File: src/rtl/game_ctrl.sv
`default_nettype none
// ============================================================================
// Module   : game_ctrl
// Purpose  : Front-end controller between the board inputs and the game
//            engines: button debouncing, speed/difficulty priority encoding,
//            game-state machine and the speed-scaled game tick.
// Revision : 1.0 - initial release
// ----------------------------------------------------------------------------
// Ports
//   CLK100MHZ     in   system clock, rising edge
//   reset_btn_n   in   asynchronous active-low reset
//   jump_btn      in   raw jump button (asynchronous)
//   pause_btn     in   raw pause button (asynchronous)
//   speed_in      in   speed switch bank [N_SPEED]
//   difficulty_in in   difficulty switch bank [N_DIFF]
//   isdead        in   death flag from physics engine
//   jump          out  debounced jump level
//   jump_pulse    out  one-cycle pulse on debounced jump rising edge
//   tick          out  one-cycle game-step enable
//   start         out  high while in RUN
//   game_start    out  one-cycle pulse on entry to RUN from IDLE or DEAD
//   state         out  IDLE=0 RUN=1 PAUSE=2 DEAD=3
//   speed         out  current accumulator increment [SPD_W]
//   difficulty    out  difficulty latched for the current game [DIFF_W]
// ============================================================================
module game_ctrl #(
  parameter int  DEB_CYCLES = 1000000,
  parameter int  TICK_W     = 25,
  parameter int  TICK_BIT   = 20,
  parameter int  N_SPEED    = 4,
  parameter int  SPEED_BASE = 2,
  parameter int  N_DIFF     = 4,
  localparam int DIFF_W     = (N_DIFF > 2) ? $clog2(N_DIFF) : 1,
  localparam int SPD_W      = $clog2(SPEED_BASE + N_SPEED + 1)
) (
  input  logic                CLK100MHZ,
  input  logic                reset_btn_n,
  input  logic                jump_btn,
  input  logic                pause_btn,
  input  logic [N_SPEED-1:0]  speed_in,
  input  logic [N_DIFF-1:0]   difficulty_in,
  input  logic                isdead,
  output logic                jump,
  output logic                jump_pulse,
  output logic                tick,
  output logic                start,
  output logic                game_start,
  output logic [1:0]          state,
  output logic [SPD_W-1:0]    speed,
  output logic [DIFF_W-1:0]   difficulty
);

  typedef enum logic [1:0] {
    ST_IDLE  = 2'd0,
    ST_RUN   = 2'd1,
    ST_PAUSE = 2'd2,
    ST_DEAD  = 2'd3
  } state_t;

  // Counter only has to reach DEB_CYCLES-1: the flip happens on the edge
  // that would have taken it to DEB_CYCLES.
  localparam int                    c_DCNT_W   = (DEB_CYCLES > 1) ? $clog2(DEB_CYCLES) : 1;
  localparam logic [c_DCNT_W-1:0]   c_DEB_LAST = c_DCNT_W'(DEB_CYCLES - 1);

  // ------------------------------------------------------------------------
  // Debounce: index 0 = jump, index 1 = pause
  // ------------------------------------------------------------------------
  logic [1:0] w_btn_raw;
  logic [1:0] w_btn_pulse;
  logic       w_jump_lvl;
  logic       w_jump_pulse;
  logic       w_pause_pulse;

  assign w_btn_raw = {pause_btn, jump_btn};

  for (genvar gi = 0; gi < 2; gi++) begin : g_deb
    logic                r_sync1;
    logic                r_sync2;
    logic                r_deb;
    logic                r_pulse;
    logic [c_DCNT_W-1:0] r_cnt;

    always_ff @(posedge CLK100MHZ or negedge reset_btn_n) begin
      if (!reset_btn_n) begin
        r_sync1 <= 1'b0;
        r_sync2 <= 1'b0;
        r_deb   <= 1'b0;
        r_pulse <= 1'b0;
        r_cnt   <= '0;
      end else begin
        r_sync1 <= w_btn_raw[gi];
        r_sync2 <= r_sync1;
        r_pulse <= 1'b0;
        if (r_sync2 == r_deb) begin
          r_cnt <= '0;
        end else if (r_cnt == c_DEB_LAST) begin
          r_cnt   <= '0;
          r_deb   <= r_sync2;
          r_pulse <= r_sync2;
        end else begin
          r_cnt <= r_cnt + 1'b1;
        end
      end
    end

    assign w_btn_pulse[gi] = r_pulse;

    // Only the jump level leaves the block; pause is consumed as a pulse.
    if (gi == 0) begin : g_lvl
      assign w_jump_lvl = r_deb;
    end
  end

  assign w_jump_pulse  = w_btn_pulse[0];
  assign w_pause_pulse = w_btn_pulse[1];

  // ------------------------------------------------------------------------
  // Priority encoders: highest set bit wins
  // ------------------------------------------------------------------------
  logic [SPD_W-1:0]  w_speed_enc;
  logic [DIFF_W-1:0] w_diff_enc;

  always_comb begin
    w_speed_enc = SPD_W'(SPEED_BASE);
    for (int i = 0; i < N_SPEED; i++) begin
      if (speed_in[i]) w_speed_enc = SPD_W'(SPEED_BASE + 1 + i);
    end
  end

  always_comb begin
    w_diff_enc = '0;
    for (int i = 0; i < N_DIFF; i++) begin
      if (difficulty_in[i]) w_diff_enc = DIFF_W'(i);
    end
  end

  // ------------------------------------------------------------------------
  // Game-state machine
  // ------------------------------------------------------------------------
  state_t r_state;
  state_t w_state_next;
  logic   w_enter_run;   // entry to RUN from IDLE or DEAD
  logic   w_restart;     // DEAD -> RUN, clears the tick phase

  always_ff @(posedge CLK100MHZ or negedge reset_btn_n) begin
    if (!reset_btn_n) r_state <= ST_IDLE;
    else              r_state <= w_state_next;
  end

  always_comb begin
    w_state_next = r_state;
    w_enter_run  = 1'b0;
    w_restart    = 1'b0;
    case (r_state)
      ST_IDLE: begin
        if (w_jump_pulse) begin
          w_state_next = ST_RUN;
          w_enter_run  = 1'b1;
        end
      end
      ST_RUN: begin
        // Death takes priority over a coincident pause request.
        if (isdead)             w_state_next = ST_DEAD;
        else if (w_pause_pulse) w_state_next = ST_PAUSE;
      end
      ST_PAUSE: begin
        if (w_pause_pulse) w_state_next = ST_RUN;
      end
      ST_DEAD: begin
        if (w_jump_pulse) begin
          w_state_next = ST_RUN;
          w_enter_run  = 1'b1;
          w_restart    = 1'b1;
        end
      end
      default: w_state_next = ST_IDLE;
    endcase
  end

  // ------------------------------------------------------------------------
  // Speed/difficulty registers, phase accumulator and tick
  // ------------------------------------------------------------------------
  logic [SPD_W-1:0]  r_speed;
  logic [DIFF_W-1:0] r_diff;
  logic [TICK_W-1:0] r_acc;
  logic              r_tick;
  logic              r_game_start;
  logic [TICK_W-1:0] w_acc_inc;
  logic              w_advance;
  logic              w_next_live;

  assign w_acc_inc   = r_acc + TICK_W'(r_speed);
  assign w_advance   = (r_state == ST_IDLE) || (r_state == ST_RUN);
  // Tick is suppressed on the very edge that enters PAUSE or DEAD.
  assign w_next_live = (w_state_next == ST_IDLE) || (w_state_next == ST_RUN);

  always_ff @(posedge CLK100MHZ or negedge reset_btn_n) begin
    if (!reset_btn_n) begin
      r_speed      <= '0;
      r_diff       <= '0;
      r_acc        <= '0;
      r_tick       <= 1'b0;
      r_game_start <= 1'b0;
    end else begin
      r_speed      <= w_speed_enc;
      r_game_start <= w_enter_run;
      if (w_enter_run) r_diff <= w_diff_enc;
      if (w_restart)      r_acc <= '0;
      else if (w_advance) r_acc <= w_acc_inc;
      r_tick <= w_advance & w_next_live & w_acc_inc[TICK_BIT] & ~r_acc[TICK_BIT];
    end
  end

  // ------------------------------------------------------------------------
  // Outputs
  // ------------------------------------------------------------------------
  assign jump       = w_jump_lvl;
  assign jump_pulse = w_jump_pulse;
  assign tick       = r_tick;
  assign start      = (r_state == ST_RUN);
  assign game_start = r_game_start;
  assign state      = r_state;
  assign speed      = r_speed;
  assign difficulty = r_diff;

endmodule
`default_nettype wire

File: config.mk
export PLATFORM = asap7
export DESIGN_NAME = game_ctrl
export DESIGN_NICKNAME = d
export VERILOG_FILES = /design/src/rtl/game_ctrl.sv
export SDC_FILE = /design/constraint.sdc
export NUM_CORES = 1
export LEC_CHECK = 0
export BUFFER_PORTS_ARGS = -buffer_cell BUFx2_ASAP7_75t_R
export CELL_PAD_IN_SITES_DETAIL_PLACEMENT = 1
export CELL_PAD_IN_SITES_GLOBAL_PLACEMENT = 1
export CORE_MARGIN = 2.5
export CORE_UTILIZATION = 49
export CORNER = BC
export CTS_CLUSTER_DIAMETER = 30
export DETAILED_ROUTE_END_ITERATION = 8
export GPL_ROUTABILITY_DRIVEN = 0
export PLACE_DENSITY = 0.8
export SYNTH_ARGS = -nofsm -noshare
export SYNTH_HDL_FRONTEND = slang
export SYNTH_SLANG_ARGS = --single-unit
File: constraint.sdc
# times in ps, capacitances in fF
create_clock -name CLK100MHZ -period 460 [get_ports CLK100MHZ]
set_input_delay 23 -clock CLK100MHZ [delete_from_list [all_inputs] [get_ports CLK100MHZ]]
set_output_delay 23 -clock CLK100MHZ [all_outputs]
set_load 1 [all_outputs]
# After elaboration in Yosys (flattened, before gate mapping)
# Cells that the tools add are included.
# W data, S select, Z words.
# totals
ramBits,0
memories,0
latch_bits,0
regBits,82
rom_bits,0
inputBits,13
# classes
muxes,25
shift,0
add_sub_neg,3
n_reduce_logical,8
mul,0
magnitude_cmp,0
n_bitwise,6
n_eq_ne,8
div_mod_pow,0
# ops
cell,n
$mux W20,4
$mux W25,2
$add A20 B1 Y20 const B,2
$eq A20 B20 Y1 const B,2
$add A25 B3 Y25,1
$mux W2,6
$mux W1,9
$mux W3,3
$pmux W2 S3,1
$eq A2 B1 Y1 const B,2
$eq A2 B2 Y1 const B,2
$logic_not A2 Y1,2
$reduce_and A2 Y1,2
$and A1 B1 Y1,3
$not A1 Y1,3
$eq A1 B1 Y1,2
$logic_or A1 B1 Y1,2
$reduce_bool A2 Y1,1
$reduce_or A2 Y1,1

# Longest topological paths before layout
# Gate-level depths: netlist (run 1).
# depth
word_depth,8
depth_mapped,7
mapped_depth_nobuf,7

# Least setup slack after synthesis (run 1)
# OpenSTA, ideal clock, no wires.
# synth_path
path_type,flip-flop to flip-flop
start,register g_deb[1].r_cnt[0]
end,register g_deb[1].r_cnt[17]
slack_ps,221.4
path_stages_with_launch,7
required_time_ps,445.4
t_arrival_ps,224.0
setup_time_ps,14.6
path_cell_list,DFFASRHQNx1 OR5x1 BUFx3 OR4x2 OR5x1 XOR2x2 AND2x4
# synth_between
elab_chain_len,3
# synth_lines
item,line,text
from (decl),81,logic [c_DCNT_W-1:0] r_cnt;
from (signal assigned),101,r_cnt <= r_cnt + 1'b1;
$add A20 B1 Y20 or $eq A20 B20 Y1 (tied branches),"101, 96",
$mux W20 *,96,end else if (r_cnt == c_DEB_LAST) begin
$mux W20 *,94,if (r_sync2 == r_deb) begin
# Every way passes the cells marked *; elsewhere a longest branch is shown, timed or not.
# A chain may end at the register's enable or synchronous reset.

# Worst setup path in the final report (run 1)
# Ends and elaborated chain as after synthesis.

==> impl_summary.txt, run 1 <==
----------------------------------------------------
[Yosys]
  Synth top area share ... 51.64%
  Proportion of register bits with asynchronous set or reset after synthesis ... 100.0%
  Simple-gate area share of the yosys netlist ... 27.60%
  Adder-Cell Fraction of Synth Area ... 0.5857%
  Top area cells in the synthesized netlist ... DFFASRHQNx1 52%, AND3x1 5.7%, NAND2x1 4.4%
  Top_reg_cell synth ... DFFASRHQNx1
  Total of warnings raised by yosys ... 1
  Post-synthesis average cell area ... 0.1539 um^2
  Combinational family with the most area after synthesis ... simple AND/OR/NAND/NOR gates
  Register bit count reported by yosys ... 78
  Cell area after synthesis ... 57.26 um^2
  Share of the synthesized netlist area taken by xor and xnor gates ... 3.922%
  Sequential area share after synthesis ... 51.64%
  Synth Instances ... 372
  Largest area contributor in the synthesized netlist ... DFFASRHQNx1
  Compound-gate portion of the synthesized area ... 11.28%
  Count of distinct cell types in the synthesized netlist ... 36

[Clock network]
  Clock network latency to the later pin of the worst-skew pair ... 48 ps
  Clk buf depth ... 2
  TritonCTS clock tree ... done
  Clock buffers created by TritonCTS ... 9
  Clock-pin slew on the worst setup and hold paths ... 18 ps
  Root Buffer ... BUFx4
  H-tree depth ... 3
  Post-cts resize count ... 0
  Clock tree sinks ... 78

[Worst setup path]
  Worst Setup End Kind ... register
  Maximum single-stage delay on the critical path ... 57 ps
  Crit path kind ... reg -> reg
  CP top delay family ... simple AND/OR/NAND/NOR gates
  Series of cell instances along the critical path ... OR5x1, OR4x2, OR5x1, XOR2x2, AND2x4
  Buffers plus inverters on the worst setup path ... 0
  Largest fanout of any net on the critical path ... 9
  Most frequent cell on the critical path ... OR5x1
  Data required, critical path ... 494 ps
  Critical path arrival ... 295 ps
  Cell with the biggest individual delay on the critical path ... OR5x1
  Setup crit start kind ... register

[Floorplan]
  Die Wd ... 15.81 um
  Height of the die ... 15.81 um
  Initial cell density of the core ... 50.60%
  Placement row count ... 39
  Core area ... 113.2 um^2
  Area enclosed by the die boundary ... 249.9 um^2
  I/O Pins ... 25

[Flow run]
  Reported max-cap violation count ... 0

[Power]
  Leakage power figure ... 29.98 nW
  PwrDens ... 7242 mW/mm^2
  Worst vdd rail ir drop ... 2660 uV

[STA]
  Slew Viols, Final ... 0
  Transition at the pin with the smallest max-transition slack ... 132.3 ps
  Count of final hold-check violations ... 0
  Setup repair after global routing missed its margin ... no
  Achievable frequency ... 3834 MHz
  Worst hold slack across all endpoints ... 5.117 ps
  Final setup violation count ... 0
  Min cycle time layout ... 260.8 ps
  Ratio of final minimum period to clock period ... 56.70%
  Setup TNS ... 0 ps
  Worst setup skew after layout ... 3.593 ps
  Normalized max-slew margin ... 58.66%

[Drt]
  Routed M4 length ... 55 um
  Wirelength, routed ... 1.041 mm
  DRT iter0 DRCs ... 65
  Via count ... 3776
  DR DRC count ... 0
  Remaining number of nets flagged by the antenna check after routing ... 0
  M2 wire length ... 376 um
  DR WL M3 ... 572 um
  Vias per inst ... 6.590
  Number of detailed-routing iterations run before antenna repair ... 4
  Routed wire length per instance ... 1.817 um

[Layout]
  Area Overhead vs Synth ... 16.35%
  Antenna Cells ... 0
  Post-layout nets ... 504
  Fin cells ... 573
  Share of final-layout standard cells stronger than drive strength 1 ... 26.26%
  Util after Layout ... 58.87%

[Global route]
  Pin count of the biggest net entering global routing ... 42
  GRT Overall Usage ... 5.176%
  Global-route congestion overflow total ... 0
  Vias in the first global route ... 3804
  First-pass GRT wire length ... 1.731 mm

[Placement]
  Port Buffers ... 23
  Placed wire-length estimate ... 749.1 um
  Placed cell count ... 540

[Hold path]
  Worst hold path type ... in -> reg

[Status]
  Outcome ... complete, no violations

----------------------------------------------------
==> kinds of logic after synthesis <==
| logic type | after synthesis |
|---|---|
| simple gates | 168 |
| flops | 78 |
| compound gates | 56 |
| buf+inv | 53 |
| xor+xnor | 14 |
| fa+ha+maj | 2 |
| other cells | 1 |
==> where the power goes <==
| part | internal (W) | switching, W | total (W) |
|---|---|---|---|
| Combinational | 0.0000500 | 0.0000568 | 0.000107 |
| Clock | 0.0000699 | 0.0000967 | 0.000167 |
| Sequential | 0.000185 | 0.0000240 | 0.000209 |
==> Yosys cell counts, drive strengths merged, types with 2 or more instances <==
| master | instances |
|---|---|
| OA21 | 9 |
| AND2 | 16 |
| AND4 | 6 |
| AOI21 | 6 |
| INV | 42 |
| DFFASRHQN | 78 |
| AO21 | 12 |
| NAND2 | 29 |
| OR5 | 8 |
| OAI21 | 15 |
| OR3 | 27 |
| AOI211 | 4 |
| AND3 | 39 |
| OR2 | 15 |
| BUF | 11 |
| AO22 | 2 |
| XOR2 | 11 |
| OA211 | 6 |
| OR4 | 16 |
| NOR2 | 9 |
| NOR3 | 2 |
| XNOR2 | 3 |
==> worst paths after layout <==
kind                              startpoint                  to  slack (ps)  depth (start not counted)
setup / recovery           g_deb[1].r_cnt[0]  g_deb[1].r_cnt[17]         199                          5
hold / removal              difficulty_in[3]       difficulty[1]           5                          3
setup reg to reg           g_deb[1].r_cnt[0]  g_deb[1].r_cnt[17]         199                          5
hold reg to reg             g_deb[1].r_sync1    g_deb[1].r_sync2          31                          1
max in group asynchronous        reset_btn_n    g_deb[1].r_pulse         369                          3
min in group asynchronous        reset_btn_n          game_start           7                          2
==> routing by layer <==
metal	vias to the layer above	share of wire [%]	global-route usage, %
M7	-	0	0
M4	40	5.3	1.168
M6	0	0	0
M1	1431	-	-
M2	2192	36	10.28
M3	113	55	11.60
M5	0	3.5	1.912
==> cell usage in the layout, fill, tap and decap left out, types with 3 or more instances in the layout <==
master / count
INVx1: 42
AND2x2: 14
AND4x1: 6
XOR2x2: 11
NAND2x1: 29
AOI211x1: 4
BUFx2: 40
XNOR2x2: 3
OA211x2: 6
BUFx4: 9
AOI21x1: 6
NOR2x1: 9
AND3x1: 37
OAI21x1: 15
OR5x1: 8
OR4x2: 3
OR4x1: 13
OA21x2: 9
AO21x1: 12
OR2x2: 14
OR3x4: 3
DFFASRHQNx1: 78
TIEHIx1: 78
OR3x1: 22
==> layout make-up <==
cell class | instances | area, um^2
Sequential cell | 78 | 29.57
Fill cell | 806 | 46.54
Timing Repair Buffer | 41 | 3.003
Clock inverter | 6 | 0.5249
Tie cell | 78 | 3.412
Inverter | 42 | 1.837
Tap cell | 78 | 2.274
Multi-Input combinational cell | 240 | 24.84
Clock buffer | 10 | 1.152
==> what timing repair did <==
item,CTS,global route
setup buffers,0,0
setup endpoints to repair,0,0
hold buffers,17,0
endpoints found under the hold margin,17,0
==> flip-flops by register name (all words and copies together), names as in the netlist <==
name,cells
difficulty,2
jump,1
g_deb.r_deb,1
tick,1
game_start,1
jump_pulse,1
speed,3
state,2
r_acc,21
g_deb.r_pulse,1
g_deb.r_cnt,40
g_deb.r_sync1,2
g_deb.r_sync2,2
==> stage by stage <==
stage                     total power [W]  setup slack, ps  cell area [um^2]
after floorplan                 0.0003004            221.4             60.62
after global placement          0.0003145            205.5             63.70
after detailed placement        0.0003175            202.3             63.70
after CTS                       0.0004851            198.4             66.62
after global routing            0.0005003            191.3             66.62
final                           0.0004824            199.2             66.62
==> worst reg2reg max path, delay by kind of cell (launching register included) <==
family	cells	stage delay (ps)
and+or+nand+nor	4	163
xor gates and xnor gates	1	30
DFF	1	55
Power figures use the tool's default switching activity.
==> run 2: changes to the inputs <==
- clock period: 460 -> 240 ps (I/O delays scaled with it)
==> run 2 against run 1 <==
- clock power up 94%
- highest routed layer unchanged
- cell area rose by 3.7%
- critical endpoint is now g_deb[0].r_cnt[14]
- via count rose by 2.2%
- largest cell class unchanged
- combinational power up 110%
- count of clock-buffer cells in the layout increased by 6
==> impl_summary.txt, run 2 (same netlist as run 1, synthesis figures left out) <==
----------------------------------------------------
[Status]
  Outcome ... complete, no violations

[Global route]
  GRT Overall Usage ... 5.472% (+0.30 points)
  First-pass GRT wire length ... 1.823 mm (+5.3%)
  Pin count of the biggest net entering global routing ... 35 (-17%)
  Vias in the first global route ... 3883 (+2.1%)
  Global-route congestion overflow total ... 0 (unchanged)

[Placement]
  Port Buffers ... 23 (unchanged)
  Placed cell count ... 559 (+3.5%)
  Placed wire-length estimate ... 776.6 um (+3.7%)

[Layout]
  Top reg by flops ... g_deb.r_cnt
  Number of fillers in the final layout ... 818 (+1.5%)
  Flip-flop count of the largest register, all copies and words added ... 40 (unchanged)
  Antenna Cells ... 0 (unchanged)
  Share of final-layout standard cells stronger than drive strength 1 ... 30.34% (+4.1 points)
  Post-layout nets ... 533 (+5.8%)
  Most used cells in the layout excluding fill and tap cells ... 78 x DFFASRHQNx1, 78 x TIEHIx1, 55 x BUFx2
  Fin cells ... 602 (+5.1%)
  Area Overhead vs Synth ... 20.65%

[STA]
  Slew Viols, Final ... 0 (unchanged)
  Count of final hold-check violations ... 0 (unchanged)
  Ratio of final minimum period to clock period ... 91.58% (+35 points)
  Worst setup skew after layout ... 3.011 ps (-0.5821 ps)
  Setup TNS ... 0 ps (unchanged)
  Transition at the pin with the smallest max-transition slack ... 72.21 ps (-60.08 ps)
  Normalized max-slew margin ... 77.43% (+19 points)
  Worst hold slack across all endpoints ... 4.470 ps (-0.6466 ps)
  Min cycle time layout ... 219.8 ps (-41.01 ps)
  Setup repair after global routing missed its margin ... no
  Final setup violation count ... 0 (unchanged)
  Achievable frequency ... 4550 MHz (+19%)

[Clock network]
  Clk buf depth ... 2 (unchanged)
  Clock tree sinks ... 78 (unchanged)
  Clock buffers created by TritonCTS ... 9 (unchanged)
  TritonCTS clock tree ... done
  H-tree depth ... 3 (unchanged)
  Root Buffer ... BUFx4
  Clock-pin slew on the worst setup and hold paths ... 17 ps (about the same)
  Clock network latency to the later pin of the worst-skew pair ... 47 ps (about the same)
  Post-cts resize count ... 0 (unchanged)

[Hold path]
  Hold Path Depth ... 5 (+2)
  Worst hold path type ... in -> reg

[Drt]
  Vias per inst ... 6.410 (-2.7%)
  Wirelength, routed ... 1.079 mm (+3.7%)
  DR DRC count ... 0 (unchanged)
  M2 wire length ... 381 um (+1.3%)
  Remaining number of nets flagged by the antenna check after routing ... 0 (unchanged)
  Routed M4 length ... 70 um (+27%)
  Via count ... 3859 (+2.2%)
  DR WL M3 ... 599 um (+4.7%)
  Number of detailed-routing iterations run before antenna repair ... 2 (-2)
  Routed wire length per instance ... 1.792 um (-1.3%)
  DRT iter0 DRCs ... 90 (+38%)

[Worst setup path]
  Start of the worst register-to-register path ... g_deb[0].r_cnt[2]
  Critical path arrival ... 254 ps (-41 ps)
  Largest fanout of any net on the critical path ... 12 (+3)
  Data required, critical path ... 274 ps (-220 ps)
  Worst Setup End Kind ... register
  Flop2flop setup slack ... 20 ps (-179 ps)
  Setup crit start kind ... register
  Crit path from ... g_deb[0].r_cnt[2]
  R2R cell count ... 5 (unchanged)
  Crit path kind ... reg -> reg
  Crit path capture ... g_deb[0].r_cnt[14]
  R2r endpoint ... g_deb[0].r_cnt[14]

[Floorplan]
  Die Wd ... 15.81 um (unchanged)
  Core area ... 113.2 um^2 (unchanged)
  Placement row count ... 39 (unchanged)
  Height of the die ... 15.81 um (unchanged)
  Initial cell density of the core ... 50.60% (unchanged)
  I/O Pins ... 25 (unchanged)
  Area enclosed by the die boundary ... 249.9 um^2 (unchanged)

[Power]
  Leakage power figure ... 32.88 nW (+9.7%)
  Cell internal power dissipation ... 0.0006239 W (+100%)
  PwrDens ... 13670 mW/mm^2 (+89%)
  Switching part of the total ... 33.95% (-2.8 points)
  Clock power share ... 34.3% (-0.2 points)
  Worst vdd rail ir drop ... 5552 uV (+110%)
  Combinational Power Share ... 23.5% (+1.4 points)
  Total power draw ... 0.0009446 W (+96%)
  Part of the total power dissipated in sequential elements ... 42.2% (-1.1 points)
  Sw power ... 0.0003207 W (+81%)

[Flow run]
  Reported max-cap violation count ... 0 (unchanged)

----------------------------------------------------
[run 2: timing repair]
item,CTS,global route
hold endpoints to repair,24,0
setup buffers,0,0
hold buffers,27,0
setup endpoints to repair,0,0
[run 2: final cells by class]
type,instances,area [um^2],share of cell area [%]
Tap cell,78,2.274,3.293
Inverter,42,1.837,2.659
Timing Repair Buffer,70,5.453,7.894
Clock buffer,16,1.691,2.448
Tie cell,78,3.412,4.939
Sequential cell,78,29.57,42.80
Multi-Input combinational cell,240,24.84,35.96
[run 2: worst max-delay path, cell delays in order, from the launching register on]
cell and delay, ps:
DFFASRHQNx1 50, OR5x1 41, OR3x2 42, OR4x2 42, OAI21x1 11, AND3x2 20
[run 2: layer usage]
layer | GRT usage (%) | part of all wire (%)
M2 | 11.16 | 35
M5 | 1.350 | 2.5
M4 | 1.531 | 6.5
M7 | 0 | 0
M3 | 12.31 | 56
M6 | 0 | 0
[run 2: worst min path at each step]
stage | from | to
final | difficulty_in[1] | difficulty[0]
after CTS | difficulty_in[1] | difficulty[0]
after global routing | difficulty_in[1] | difficulty[0]
after floorplan | reset_btn_n | difficulty[0]
after detailed placement | jump_btn | g_deb[0].r_sync1
after global placement | jump_btn | g_deb[0].r_sync1
[run 2: per-stage QoR]
stage | setup slack, ps | util (%) | instance area [um^2]
floorplan | 1.445 | - | 60.62
global placement | 23.72 | 57.81 | 65.42
detailed placement | 22.77 | 57.81 | 65.42
CTS | 20.36 | 61.05 | 69.08
global route | 13.26 | 61.05 | 69.08
finish | 20.21 | 61.05 | 69.08
[run 2: power groups by stage]
stage               clock [W]  sequential, W  combinational (W)
finish               0.000324       0.000398           0.000222
global route         0.000340       0.000402           0.000234
CTS                  0.000328       0.000399           0.000222
detailed placement          0       0.000408           0.000212
global placement            0       0.000407           0.000206
floorplan                   0       0.000404           0.000172
